==> src/rtl/hazard_ctrl.sv <==
// hazard_ctrl: pipeline hazard unit with operand forwarding, load-use stall, data-bus wait and trap flush sequencing.
module hazard_ctrl #(
  parameter int TRAP_CYCLES = 2
) (
  input  logic       clk,
  input  logic       rst,
  input  logic [4:0] Rs1D,
  input  logic [4:0] Rs2D,
  input  logic [4:0] Rs1E,
  input  logic [4:0] Rs2E,
  input  logic [4:0] RdE,
  input  logic [4:0] RdM,
  input  logic [4:0] RdW,
  input  logic       RegWriteM,
  input  logic       RegWriteW,
  input  logic       MemReadE,
  input  logic       PCSrcE,
  input  logic       TrapReqM,
  input  logic       DMemReqM,
  input  logic       DMemReadyM,
  output logic       StallF,
  output logic       StallD,
  output logic       EnE,
  output logic       EnM,
  output logic       FlushD,
  output logic       FlushE,
  output logic       FlushM,
  output logic [1:0] ForwardAE,
  output logic [1:0] ForwardBE,
  output logic       TrapBusy
);
  typedef enum logic [1:0] {RUN, MEMWAIT, TRAP} state_t;
  localparam logic [3:0] CNT_INIT = 4'(TRAP_CYCLES - 1);
  state_t     state_q, state_d;
  logic [3:0] cnt_q, cnt_d;
  logic       lw_stall, mem_wait;
  function automatic logic [1:0] fwd(input logic [4:0] rs, input logic [4:0] rdm, input logic wm,
                                     input logic [4:0] rdw, input logic ww);
    return (wm && rdm != 5'd0 && rdm == rs) ? 2'b10 :
           (ww && rdw != 5'd0 && rdw == rs) ? 2'b01 : 2'b00;
  endfunction
  always_ff @(posedge clk or negedge rst) begin
    if (!rst) begin
      state_q <= RUN;
      cnt_q   <= '0;
    end else begin
      state_q <= state_d;
      cnt_q   <= cnt_d;
    end
  end
  always_comb begin
    state_d   = state_q;
    cnt_d     = cnt_q;
    StallF    = 1'b0;
    StallD    = 1'b0;
    EnE       = 1'b1;
    EnM       = 1'b1;
    FlushD    = 1'b0;
    FlushE    = 1'b0;
    FlushM    = 1'b0;
    TrapBusy  = 1'b0;
    mem_wait  = DMemReqM && !DMemReadyM;
    lw_stall  = MemReadE && RdE != 5'd0 && (RdE == Rs1D || RdE == Rs2D);
    ForwardAE = fwd(Rs1E, RdM, RegWriteM, RdW, RegWriteW);
    ForwardBE = fwd(Rs2E, RdM, RegWriteM, RdW, RegWriteW);
    case (state_q)
      RUN: begin
        if (TrapReqM) begin
          {FlushD, FlushE, FlushM} = 3'b111;
          state_d = (TRAP_CYCLES == 1) ? RUN : TRAP;
          cnt_d   = CNT_INIT;
        end else if (mem_wait) begin
          {StallF, StallD, EnE, EnM, FlushM} = 5'b11001;
          state_d = MEMWAIT;
        end else if (PCSrcE) begin
          {FlushD, FlushE} = 2'b11;
        end else if (lw_stall) begin
          {StallF, StallD, FlushE} = 3'b111;
        end
      end
      MEMWAIT: begin
        if (!DMemReadyM) {StallF, StallD, EnE, EnM, FlushM} = 5'b11001;
        else state_d = RUN;
      end
      TRAP: begin
        {FlushD, FlushE, FlushM, TrapBusy} = 4'b1111;
        state_d = (cnt_q == 4'd0) ? RUN : TRAP;
        cnt_d   = (cnt_q == 4'd0) ? cnt_q : cnt_q - 4'd1;
      end
      default: state_d = RUN;
    endcase
    // Reset must silence outputs combinationally, not just at the next edge.
    if (!rst) begin
      {StallF, StallD, FlushD, FlushE, FlushM, TrapBusy} = 6'b0;
      {EnE, EnM} = 2'b11;
      ForwardAE  = 2'b00;
      ForwardBE  = 2'b00;
    end
  end
endmodule

==> config.mk <==
export PLATFORM = asap7
export DESIGN_NAME = hazard_ctrl
export DESIGN_NICKNAME = d
export VERILOG_FILES = /design/src/rtl/hazard_ctrl.sv
export SDC_FILE = /design/constraint.sdc
export NUM_CORES = 1
export LEC_CHECK = 0
export BUFFER_PORTS_ARGS = -buffer_cell BUFx2_ASAP7_75t_R
export CORE_ASPECT_RATIO = 1.2
export CORE_MARGIN = 1.2
export CORE_UTILIZATION = 49
export CORNER = BC
export DETAILED_ROUTE_END_ITERATION = 8
export PLACE_DENSITY = 0.87
export SETUP_SLACK_MARGIN = 30.0
export SLEW_MARGIN = 25
export SYNTH_ARGS = -nofsm -noshare
export SYNTH_HDL_FRONTEND = slang
export SYNTH_SLANG_ARGS = --single-unit
==> constraint.sdc <==
# times in ps, capacitances in fF
create_clock -name clk -period 320 [get_ports clk]
set_input_delay 48 -clock clk [delete_from_list [all_inputs] [get_ports clk]]
set_output_delay 48 -clock clk [all_outputs]
set_load 5 [all_outputs]
After elaboration in Yosys (flattened, before gate mapping)
Index checks and enable logic that the tools add are counted.

storage, ports and cells
  output and inout bits = 12
  bits in registers = 6
  input bits = 44

operators by class
  add/subtract/negate cells = 1
  equality and inequality tests = 12
  reduce and logical (&&, ||, !) cells = 19
  mux-type cells = 42

operator list
  cell                   count
  $eq A5 B5 Y1           6
  $mux W1                25
  $mux W2                8
  $reduce_bool A5 Y1     3
  $logic_and A1 B1 Y1    9
  $mux W4                2
  $pmux W1 S2            4
  $pmux W4 S2            1
  $ne A2 B2 Y1 const B   3
  $pmux W2 S3            1
  $logic_not A4 Y1       1
  $sub A4 B1 Y4 const B  1
  $ne A3 B3 Y1 const B   1
  $pmux W1 S3            1
  $reduce_and A3 Y1      1
  $eq A2 B1 Y1 const B   1
  $eq A2 B2 Y1 const B   1
  $logic_not A2 Y1       1
  $reduce_and A2 Y1      1
  $reduce_bool A2 Y1     1
  $logic_not A1 Y1       1
  $logic_or A1 B1 Y1     1

Depth between registers and ports, before layout
Gate-level depths: netlist of run 1.

  depth after elaboration = 9
  mapped depth = 5
  mapped depth without buffers = 4

Least setup slack after synthesis of run 1
OpenSTA, ideal clock, no wires.

  path kind = input to output
  start = in Rs2D[4]
  end = out StallF
  stages = 5
  path slack = 113.5 ps
  data arrival time = 158.5 ps
  buffers on the path = 1
  required time = 272.0 ps
  cells stage by stage = XOR2x2 > OR5x1 > NAND2x1 > AO31x2 > BUFx2

on the way
  cells in the longest elaborated chain, start to end = 9

RTL lines
  what                   line  source
  start, declared        8     input logic [4:0] Rs2D,
  $eq A5 B5 Y1           63    lw_stall = MemReadE && RdE != 5'd0 && (RdE == Rs1D || RdE == Rs2D);
  $logic_or A1 B1 Y1     63
  $logic_and A1 B1 Y1    63
  $mux W1 (4 in series)  -
  $pmux W1 S2            -
  $mux W1                -
  end, declared          21    output logic StallF,

Every way passes these cells.

Worst setup path in the final report of run 1
  start = reg state_q[1]
  end = out FlushM

on the way
  cells in the longest elaborated chain, start to end = 3
  elaborated cells between the ends (all ways) = 5
  those cells by class = 2 x eq/ne; 2 x mux; 1 x reduce/logical

RTL lines
  what                                        line  source
  start, declared                             34    state_t state_q, state_d;
  start signal, assigned                      47    state_q <= state_d;
  $eq A2 B2 Y1, or another cell as far along  66    case (state_q)
  $pmux W1 S3 *                               66
  $mux W1 *                                   93    if (!rst) begin
  end, declared                               27    output logic FlushM,

Mark *: on every way between the ends. The rest lies on a longest branch, timed or not.

==> impl.org, run 1 <==
** Outcome
- Run status :: completed

** Job
- Across the run, the number of max-cap violations was 0.

** Synthesis
- For this run, the number of Yosys warnings is 1.
- Synth Flop Type :: DFFASRHQNx1
- The netlist uses 26 different library cells.
- Sequential elements use 17.26% of the synthesized area.
- Counting every instance in the synthesized netlist gives 99.
- A synthesized cell averages ~0.13 sq um.
- In the synthesized netlist the async set-or-reset flop fraction comes to 100.0%.
- The biggest area contributor in the post-synthesis netlist is XNOR2x2.
- Leading cell types by count after synthesis :: XNOR2x2, XOR2x2, AND3x1
- Flip-flop and latch count after synthesis :: 6
- The most common cell in the synthesized netlist is XNOR2x2.
- Cell area after synthesis :: about 13 sq um
- Sorting the synthesized cells by area gives the leading types as XNOR2x2, DFFASRHQNx1, XOR2x2.
- Share of Yosys cell area claimed by the top area cell type :: 24.34%

** Clock network
- Number of sinks handled by clock tree synthesis :: 6
- TritonCTS created 3 clock buffers.
- No sink is reached through more buffers than the 2 on the longest clock path.
- Post-CTS timing repair inserted 0 buffers for setup.
- Clock-pin slew was measured on the worst setup and hold paths at 9 ps.
- Clock insertion delay at the later pin of the skew report :: 26 ps
- Clock tree synthesis selected as its root buffer the cell BUFx2.
- For this design, the CTS-stage hold fixing added 0 buffers.
- TritonCTS built the clock tree.
- In this run the number of H-tree levels came out at 1.
- Gates resized during post-CTS repair numbered 0.

** STA
- Clock skew on the completed layout was measured at 1.019 ps.
- RSZ-0062 raised after global routing :: no
- In this run the tightest slew margin relative to its limit is 76.47%.
- Final-report setup violation count :: 0
- For the final routed database, the setup TNS stands at 0 ps.
- Final count of hold timing violations :: 0
- Time the final worst path needs with I/O delays and setup :: approximately 240 ps
- F_max :: 4164 MHz
- Share of the cycle needed by the critical path after routing :: 75.05%
- Slew @ Worst Pin :: about 75 ps
- The final count of pins violating max slew was 0.

** Die
- The floorplan has 20 rows.
- In this run the vertical extent of the chip is slightly above 8 microns.
- For this configuration, the core starts out at a cell density of 52.56%.
- For this design the top-level I/O count stands at 56.
- Die width :: 7.134 microns
- Area enclosed by the die boundary :: 57.65 sq um
- The core region is roughly 25 sq um.

** Global route
- The first global-routing pass estimated 555 microns of wire.
- The number of global-route vias before repair is between 1000 and 1500.
- Total routing usage reported by global routing :: about 7.5%
- Entering global routing, the biggest net connects 13 pins.
- Summed over all layers, the global routing overflow is 0.

** Worst hold path
- Hold/Removal Path Class :: in -> async

** Cells and area
- Once layout is done, the placed cells without fillers occupy 18.43 sq um.
- The filler cells instantiated in the layout total 150.
- The sequential cells in the finished layout cover a total of 2.274 sq um.
- Count of nets after finishing :: 204
- The number of antenna diodes in the final layout is 0.
- From synthesis to final layout, the design area changed by 39.83%.
- Fraction of layout instances using a drive strength above 1 :: 65.19%
- Area taken by multi-input logic gates :: 10.18 sq um

** Drt
- In the routed design, unresolved DRC markers number 0.
- Using the TritonRoute via totals, the vias-per-cell ratio works out to 5.848.
- Total routed wirelength :: 339 microns
- For this block, the via count after detailed routing is roughly 1200.
- Count of TritonRoute iterations in the first routing pass :: 3
- After detailed routing, the average wire length per cell comes to 1.712 microns.
- Antenna Violating Nets Remaining :: 0
- The first routing iteration left 4 violations.

** Setup path
- The setup check on the worst reg-to-reg path leaves a slack of 165 ps.
- In this run the worst path has a maximum fanout of 11.
- The worst setup path is of the reg -> out kind.
- STA classifies the critical path endpoint as a primary output.
- Critical Path RT :: 272 ps
- The worst setup path is launched from a flip-flop.
- Arr. time, crit path :: 192 ps

** Power
- Worst vdd ir :: ~3600 uV
- Power Total :: roughly 0.00023 W
- Power per standard cell area :: 12300 mW/mm^2
- Summed over all cells, the static leakage comes to 11.90 nW.

** Placed design
- Total half-perimeter wirelength after legalization and detailed placement :: 309.6 microns
- In this run the cell area measured after placement is 18.21 sq um.
- In this run the tool buffered the top-level ports with 55 buffer cells.
- Final weighted congestion in routability-driven placement :: ~0.51
## layout by cell type, fill, tap and decap left out, types with 4 or more instances in the layout
cell / count
XNOR2x2: 20
INVx1: 6
AND3x1: 8
BUFx2: 58
NAND2x1: 6
OR5x1: 5
XOR2x2: 10
DFFASRHQNx1: 6
AND2x2: 5
TIEHIx1: 6
OA21x2: 4
## flip-flops by register name (all words and copies together) (netlist names)
register  cells
cnt_q         4
state_q       2
## kinds of logic (layout without fill, tap and decap cells)
| kind of cell | Yosys count | count (layout) | share of synthesized area [%] |
|---|---|---|---|
| AO/OA/AOI/OAI | 14 | 14 | 12.17 |
| flip-flops | 6 | 6 | 17.26 |
| XOR/XNOR | 30 | 30 | 36.50 |
| other | 1 | 6 | 0.3319 |
| AND/OR/NAND/NOR | 37 | 37 | 28.54 |
| buffers and inverters | 11 | 65 | 5.199 |
## critical path: stages (launching register included)
cell and delay, ps:
DFFASRHQNx1 70, OA211x2 46, AO21x1 16, AND2x2 13
BUFx2 19
## routing by layer
metal	routed length, microns	up-vias	global-route usage, %
M6	0	0	0
M7	0	-	0
M2	110	586	14.03
M3	168	87	16.28
M1	-	460	-
M4	37	25	2.641
M5	22	0	2.943
## metrics by stage
| step | hold slack, ps | worst slack (ps) | instances | utilization [%] |
|---|---|---|---|---|
| final | 21.13 | 79.83 | 198 | 73.49 |
| after global routing | 21.43 | 75.08 | 198 | 73.49 |
| after CTS | 21.34 | 79.96 | 198 | 73.49 |
| after detailed placement | 38.15 | 102.6 | 195 | 72.62 |
| after global placement | 37.77 | 105.2 | 195 | 72.62 |
| after floorplan | 31.10 | 113.5 | 104 | - |
## path summary, 6_finish.rpt
path | to | depth (start not counted) | from
max | FlushM | 4 | state_q[1]
max in group asynchronous | cnt_q[3] | 1 | rst
max reg2reg | cnt_q[0] | 3 | state_q[1]
min reg2reg | cnt_q[3] | 1 | cnt_q[3]
min | cnt_q[1] | 1 | rst
min in group clk | cnt_q[3] | 1 | cnt_q[3]
## power breakdown
group	internal [W]	total [W]	switching (W)
clock	0.0000124	0.0000221	0.00000972
combinational	0.0000821	0.000147	0.0000650
sequential	0.0000384	0.0000574	0.0000191
total	0.000133	0.000227	0.0000938
## area by class of cell
type	count	area share, %
repair buffers	55	21.76
flip-flops and latches	6	12.34
well taps	40	6.329
inverters	7	1.741
multi-input cells	81	55.22
tie cells	6	1.424
clock buffers	3	1.187
Note: power is estimated with default switching activity, not from simulation.
==> run 2, diff against run 1 <==
--- a/config.mk
+++ b/config.mk
@@ -8,10 +8,10 @@
 export BUFFER_PORTS_ARGS = -buffer_cell BUFx2_ASAP7_75t_R
 export CORE_ASPECT_RATIO = 1.2
 export CORE_MARGIN = 1.2
-export CORE_UTILIZATION = 49
+export CORE_UTILIZATION = 46
 export CORNER = BC
 export DETAILED_ROUTE_END_ITERATION = 8
-export PLACE_DENSITY = 0.87
+export PLACE_DENSITY = 0.83
 export SETUP_SLACK_MARGIN = 30.0
 export SLEW_MARGIN = 25
 export SYNTH_ARGS = -nofsm -noshare
==> constraint.sdc (replaced) <==
# times in ps, capacitances in fF
create_clock -name clk -period 221 [get_ports clk]
set_input_delay 33.15 -clock clk [delete_from_list [all_inputs] [get_ports clk]]
set_output_delay 33.15 -clock clk [all_outputs]
set_load 5 [all_outputs]
==> run 2 against run 1 <==
First-iteration DRC count grew 25%; core utilization shrank 3.2 points; largest power group unchanged; sequential share of layout area decreased by 0.46 points; critical endpoint is now StallD.
==> impl.org, run 2 (same netlist as run 1, synthesis figures left out) <==
** Outcome
- The run finished with clean final reports.

** STA
- Setup repair after global routing could not meet its margin everywhere.
- Headroom to the max-slew limit :: 88.20%
- Setup violations remaining at the end of the flow were counted as 0.
- Clock skew on the completed layout was measured at between 1 and 1.5 ps.
- Time the final worst path needs with I/O delays and setup :: 194.9 ps
- Fin. max-slew vios :: 0
- Slew @ Worst Pin :: 37.76 ps
- The number of hold violations in the final report was 0.
- Based on the critical path, the design can be clocked at up to 5132 MHz.
- Aggregate negative setup slack :: 0 ps
- Post-Route Hold Slack :: 7.173 ps
- In the finished design, the share of the clock period the worst path needs comes to 88.18%.
- Worst Setup Slack, final :: 26.13 ps

** Setup path
- STA puts the critical path data required time at 188 ps.
- In this design, the largest share of critical-path delay is due to flip-flops.
- At the worst endpoint, the arrival time is 162 ps.
- The number of buffers and inverters on the critical path is 2.
- In this design, the stage delay of the slowest critical-path cell is around 45 ps.
- Top fanout value on the critical path :: 3
- Startpoint-to-endpoint class of the critical path :: reg -> out
- Walking the worst path, the cells encountered are INVx2 -> AO21x1 -> AND4x1 -> AO31x2 -> BUFx3.
- The slowest stage of the critical path is the DFFASRHQNx1 cell.
- Endpoint class of the critical path :: primary output
- Startpoint type of the worst setup path :: flip-flop

** Power
- The completed layout was analyzed and its total power is between 0.0003 and 0.0004 W.
- Static leakage power :: 12.74 nW
- Worst vdd ir :: 6096 uV
- In this run the power density over the cells is 18240 mW/mm^2.

** Cells and area
- Top Registers :: cnt_q x4, state_q x2
- Register bank with the most flops :: cnt_q
- Fraction of layout instances using a drive strength above 1 :: between 60% and 70%
- Commonest cells after routing, fill and taps aside :: BUFx2, XNOR2x2, BUFx3, XOR2x2, AND3x1
- After the flow finishes, the layout carries non-filler instances totaling roughly 210.
- Relative to the synthesized area, the layout overhead comes to 45.25%.
- Most common library cell in the layout ignoring fill and taps :: BUFx2
- After the last flow step, the layout net total stands at 210.
- Number of flip-flops in the largest register :: 4
- # fillers :: 134
- 0 antenna diodes ended up in the layout.

** Clock network
- CTS Buf Count :: 3
- H-tree level count :: 1
- Post-CTS Hold Fix Bufs :: 0
- The later pin in the worst-skew pair is clocked with a latency of approximately 26 ps.
- Max clock buf depth :: 2
- After clock tree synthesis, the clock-pin slew on the worst setup and hold paths is 9 ps.
- TritonCTS clock tree :: done
- Number of sinks handled by clock tree synthesis :: 6
- Library cell used as clock root buffer :: BUFx2

** Drt
- Number of DRC markers in iteration 0 :: 5
- The final route contains 1193 vias.
- Routed wirelength normalized by instance count :: 1.646 microns
- Number of remaining DRC errors :: 0
- In the routed layout, each cell is associated on average with a via count of between 5 and 6.
- Antenna Violating Nets Remaining :: 0
- The pre-antenna-repair detailed-routing pass consisted of 2 iterations.
- The routed design has 339 microns of wire.

** Die
- The die is 8.263 microns tall.
- Die width :: 7.286 microns
- For this configuration, the core starts out at a cell density of 48.37%.
- Number of placed I/O pins :: 56
- Number of cell rows :: 21
- The core region is between 20 and 30 sq um.
- Area enclosed by the die boundary :: between 60 and 70 sq um

** Global route
- For this run the aggregate overflow at the end of global routing stands at 0.
- Global routing used under 10% of the available tracks across all layers.
- Via count of the first global-routing pass :: 1222
- Maximum number of pins on one net before global-route repair :: 13
- The first global-routing pass estimated around 520 microns of wire.

** Worst hold path
- The tightest min-delay check is of the in -> async type.

** Placed design
- DP Cell Count :: 198
- Final weighted congestion in routability-driven placement :: 0.4896
- Input and output buffers added on the ports amount to 55.
- OpenSTA, run right after detailed placement, puts the worst setup slack at 34.52 ps.
- Detailed placement finished with a half-perimeter wire length of 300 microns.

** Job
- The tool flagged a number of max-cap violations equal to 0.
[run 2: cell count changes in the layout (fill, tap and decap cells not counted)]
cell / before / now
AND2x2: 5 / 4
BUFx2: 58 / 53
AND2x4: 0 / 1
BUFx3: 0 / 11
[run 2: repair_timing]
action	CTS	global route
gates resized for setup	4	2
endpoints found under the setup margin	6	6
setup buffers	4	1
cloned	0	0
pin swaps	1	0
[run 2: worst reg2reg max path, stage by stage (launching register included)]
cell         delay, ps
DFFASRHQNx1         46
BUFx3               18
BUFx3               12
BUFx3               18
AND3x1              26
OR2x2               20
OA21x2              16
[run 2: where the power goes]
part	internal, W	switching, W	total [W]
sequential	0.0000555	0.0000163	0.0000719
clock	0.0000180	0.0000134	0.0000314
combinational	0.000136	0.000110	0.000246
total	0.000209	0.000140	0.000349
[run 2: final timing paths]
kind	from	to	slack [ps]	depth (start not counted)
setup / recovery	state_q[0]	StallD	26	5
hold / removal	rst	cnt_q[1]	7	1
setup reg to reg	state_q[1]	cnt_q[0]	51	6
hold reg to reg	cnt_q[3]	cnt_q[3]	39	1
max in group asynchronous	rst	state_q[0]	202	1
min in group clk	DMemReadyM	state_q[0]	31	3
[run 2: layout make-up]
class / instances / area (sq um) / area share, %
clock buffers: 3 / 0.2187 / 1.142
inverters: 7 / 0.3208 / 1.676
multi-input cells: 81 / 10.24 / 53.47
flip-flops and latches: 6 / 2.274 / 11.88
well taps: 42 / 1.225 / 6.398
tie cells: 6 / 0.2624 / 1.371
repair buffers: 61 / 4.607 / 24.07
[run 2: per-layer routing]
metal  vias to the layer above  routed length [microns]  GRT usage [%]
M2                         601                      112          13.17
M6                           0                        0              0
M7                           -                        0              0
M5                           0                       26          2.825
M3                          93                      161          14.35
M4                          27                       39          1.935
M1                         472                        -              -
[run 2: metrics by stage]
step,util [%],cell area [sq um]
3_5_place_dp,67.36,18.36
3_3_place_gp,67.36,18.36
5_1_grt,70.25,19.14
2_1_floorplan,-,13.40
6_report,70.25,19.14
4_1_cts,69.82,19.03
==> run 3, diff against run 2 <==
--- a/config.mk
+++ b/config.mk
@@ -5,13 +5,14 @@
 export SDC_FILE = /design/constraint.sdc
 export NUM_CORES = 1
 export LEC_CHECK = 0
+export ABC_AREA = 1
 export BUFFER_PORTS_ARGS = -buffer_cell BUFx2_ASAP7_75t_R
 export CORE_ASPECT_RATIO = 1.2
 export CORE_MARGIN = 1.2
-export CORE_UTILIZATION = 46
+export CORE_UTILIZATION = 48
 export CORNER = BC
 export DETAILED_ROUTE_END_ITERATION = 8
-export PLACE_DENSITY = 0.83
+export PLACE_DENSITY = 0.84
 export SETUP_SLACK_MARGIN = 30.0
 export SLEW_MARGIN = 25
 export SYNTH_ARGS = -nofsm -noshare
==> run 3 against run 2 <==
Highest routed layer unchanged; sequential cell count unchanged; via count grew 9.7%; clock-buffer cell count unchanged; core utilization up 3.7 points; largest cell class unchanged; cell count increased by 13%; critical path depth increased by 1; clock power is 5% higher; critical endpoint unchanged; synthesized area rose by 12%.
==> impl.org, run 3 <==
** Outcome
- Run status :: completed

** Global route
- First-pass GRT wire length :: 544 microns
- In the global route stage, M4 resource usage came out at 2.822%.
- For this run, global-route usage on M2 was measured as 12.43%.
- Via count of the first global-routing pass :: 1302
- Global-route M3 utilization :: 14.16%
- Maximum number of pins on one net before global-route repair :: 12
- After global routing the overflow that remains totals 0.
- GRT busiest layer :: M3
- Total routing usage reported by global routing :: 6.698%

** STA
- F_max :: between 5000 and 6000 MHz
- Final count of hold timing violations :: 0
- Across the routed clock network, the largest skew measured is 0.9812 ps.
- Time the final worst path needs with I/O delays and setup :: about 190 ps
- Share of the cycle needed by the critical path after routing :: 85.82%
- Slew @ Worst Pin :: 40.61 ps
- Final-report setup violation count :: 0
- RSZ-0062 raised after global routing :: yes
- Fin. max-slew vios :: 0
- For the final routed database, the setup TNS stands at 0 ps.
- Measured against its own limit, the worst slew margin works out to 87.31%.

** Synthesis
- The commonest cells after synthesis are XOR2x2, INVx1, NOR2x1.
- Cell area after synthesis :: 14.70 sq um
- The share of the Yosys chip area taken by registers is 15.48%.
- Synth Flop Type :: DFFASRHQNx1
- Synth Instances :: 124
- Yosys warnings :: 1
- Post-synthesis area per instance :: 0.1185 sq um
- Share of Yosys cell area claimed by the top area cell type :: 20.73%
- Flip-flop and latch count after synthesis :: 6
- Biggest area contributors in the synthesized netlist :: XOR2x2, DFFASRHQNx1, XNOR2x2
- In this run, distinct cell masters in the synthesized netlist total 26.
- By instance count, the leading cell after synthesis is XOR2x2.
- For this run, asynchronously set or reset flops after synthesis account for 100.0%.
- XOR2x2 takes more of the synthesized area than any other cell.

** Drt
- After detailed routing, the total wire length is 343 microns.
- For this run, the detailed router's first-pass iteration total came to 1.
- In this run the remaining antenna-violating nets after routing total 0.
- Total number of vias :: 1309
- After detailed routing, the average wire length per cell comes to approximately 1.5 microns.
- For this block, the initial DRC count from the detailed router was 0.
- Number of remaining DRC errors :: 0
- Using the TritonRoute via totals, the vias-per-cell ratio works out to roughly 5.6.

** Cells and area
- In the layout the commonest cells are BUFx2, XOR2x2, INVx1, NOR2x1, BUFx3.
- Fraction of layout instances using a drive strength above 1 :: 57.89%
- Diodes inserted :: 0
- Finished layout cell area :: 20.82 sq um
- Area taken by multi-input logic gates :: 11.27 sq um
- Compared with the post-synthesis result, the final layout area differs by 41.66%.
- # fillers :: 162
- Register bank with the most flops :: cnt_q
- Top Registers :: cnt_q x4, state_q x2
- Most common library cell in the layout ignoring fill and taps :: BUFx2
- Count of nets after finishing :: 236
- Number of flip-flops in the largest register :: 4
- Across the whole layout, storage elements account for 2.274 sq um.
- Once layout is complete, the cells apart from fillers number ~230.

** Setup path
- Startpoint type of the worst setup path :: flip-flop
- In this run the critical register-to-register path is launched from state_q[0].
- The critical path in this run is classified as reg -> out.
- Arr. time, crit path :: roughly 160 ps
- Of all nets on the critical path, the largest fanout is 4.
- In this run the critical register-to-register path is captured at cnt_q[1].
- Data on the critical path is required at its endpoint by about 190 ps.
- Endpoint class of the critical path :: primary output
- Counting cells, the worst reg-to-reg path comes to 7.
- Setup slack on the worst reg-to-reg path comes out at 60 ps.

** Clock network
- TritonCTS clock tree :: done
- For this design, the sink count on the clock tree is 6.
- Library cell used as clock root buffer :: BUFx2
- CTS Buf Count :: 3
- Max clock buf depth :: 2
- In this run the number of H-tree levels came out at 1.
- After clock tree synthesis, the clock-pin slew on the worst setup and hold paths is 9 ps.
- The clock reaches the later pin of the worst-skew pair after around 26 ps.
- Post-CTS Hold Fix Bufs :: 0

** Die
- The initial utilization of the core area, before any placement, comes to 52.17%.
- In this run the standard cell core region covers between 20 and 30 sq um.
- The floorplan step set the die height to 8.461 microns.
- The die is 7.451 microns wide.
- The die covers 63.04 sq um.
- Number of placed I/O pins :: 56
- In this run the core area contains 21 standard-cell rows.

** Power
- Power per standard cell area :: 17000 mW/mm^2
- IR analysis of the VDD net gives a maximum drop of 7585 uV.
- Static leakage power :: 13.46 nW

** Job
- The tool flagged a number of max-cap violations equal to 0.

** Placed design
- During placement, the flow inserted port buffers numbering 55.
- Area after DPL :: 19.93 sq um
- DP Cell Count :: 223
- Total half-perimeter wirelength after legalization and detailed placement :: 307.7 microns
- Final weighted congestion in routability-driven placement :: 0.4957

** Worst hold path
- Hold/Removal Path Class :: in -> async
## run 3: critical path: stages (launching register included)
cell,delay (ps)
DFFASRHQNx1,42
BUFx3,17
AND3x1,21
AND2x2,16
INVx1,7
OAI21x1,7
BUFx3,18
## run 3: worst max path at each step
stage,from,end,slack (ps),cells past startpoint
2_1_floorplan,state_q[1],StallF,31,6
3_3_place_gp,RdE[0],StallF,42,8
3_5_place_dp,RdE[1],StallD,38,8
4_1_cts,state_q[1],FlushE,30,6
5_1_grt,state_q[1],FlushE,24,6
6_report,state_q[1],StallD,31,6
## run 3: stage by stage
step / setup WS (ps) / hold slack, ps / utilization, % / total power, W
after global placement: 41.50 / 37.41 / 70.76 / 0.0002960
final: 31.33 / 20.62 / 73.91 / 0.0003539
after CTS: 30.09 / 20.15 / 73.14 / 0.0003465
after detailed placement: 38.13 / 38.79 / 70.76 / 0.0002996
after floorplan: 31.18 / 16.25 / - / 0.0002547
after global routing: 24.15 / 20.25 / 73.91 / 0.0003685
## run 3: per-layer routing
| metal | vias to the layer above | wire [microns] |
|---|---|---|
| M5 | 0 | 21 |
| M1 | 525 | - |
| M7 | - | 0 |
| M6 | 0 | 0 |
| M2 | 668 | 120 |
| M3 | 95 | 163 |
| M4 | 21 | 37 |
## run 3: cells by family (layout without fill, tap and decap cells)
| family | count (synthesis) | after routing | synth area share, % |
|---|---|---|---|
| other | 1 | 6 | 0.2976 |
| flip-flops | 6 | 6 | 15.48 |
| AND/OR/NAND/NOR | 44 | 44 | 29.07 |
| XOR/XNOR | 27 | 27 | 29.46 |
| AO/OA/AOI/OAI | 24 | 24 | 18.15 |
| buffers and inverters | 22 | 83 | 7.540 |
## run 3: what timing repair did
item,4_1_cts,5_1_grt
setup buffers,4,2
gates resized for setup,5,3
pin swaps,3,2
endpoints found under the setup margin,7,6
cloned,0,0
## run 3: power breakdown
| group | total, W | switching, W | internal [W] |
|---|---|---|---|
| clock | 0.0000329 | 0.0000148 | 0.0000180 |
| sequential | 0.0000697 | 0.0000137 | 0.0000560 |
| combinational | 0.000251 | 0.000124 | 0.000128 |
| total | 0.000354 | 0.000152 | 0.000202 |
## run 3: final cells by class
| class | instances | share of cell area, % |
|---|---|---|
| clock buffers | 3 | 1.050 |
| repair buffers | 62 | 22.90 |
| inverters | 18 | 3.852 |
| tie cells | 6 | 1.261 |
| well taps | 42 | 5.882 |
| flip-flops and latches | 6 | 10.92 |
| multi-input cells | 95 | 54.13 |
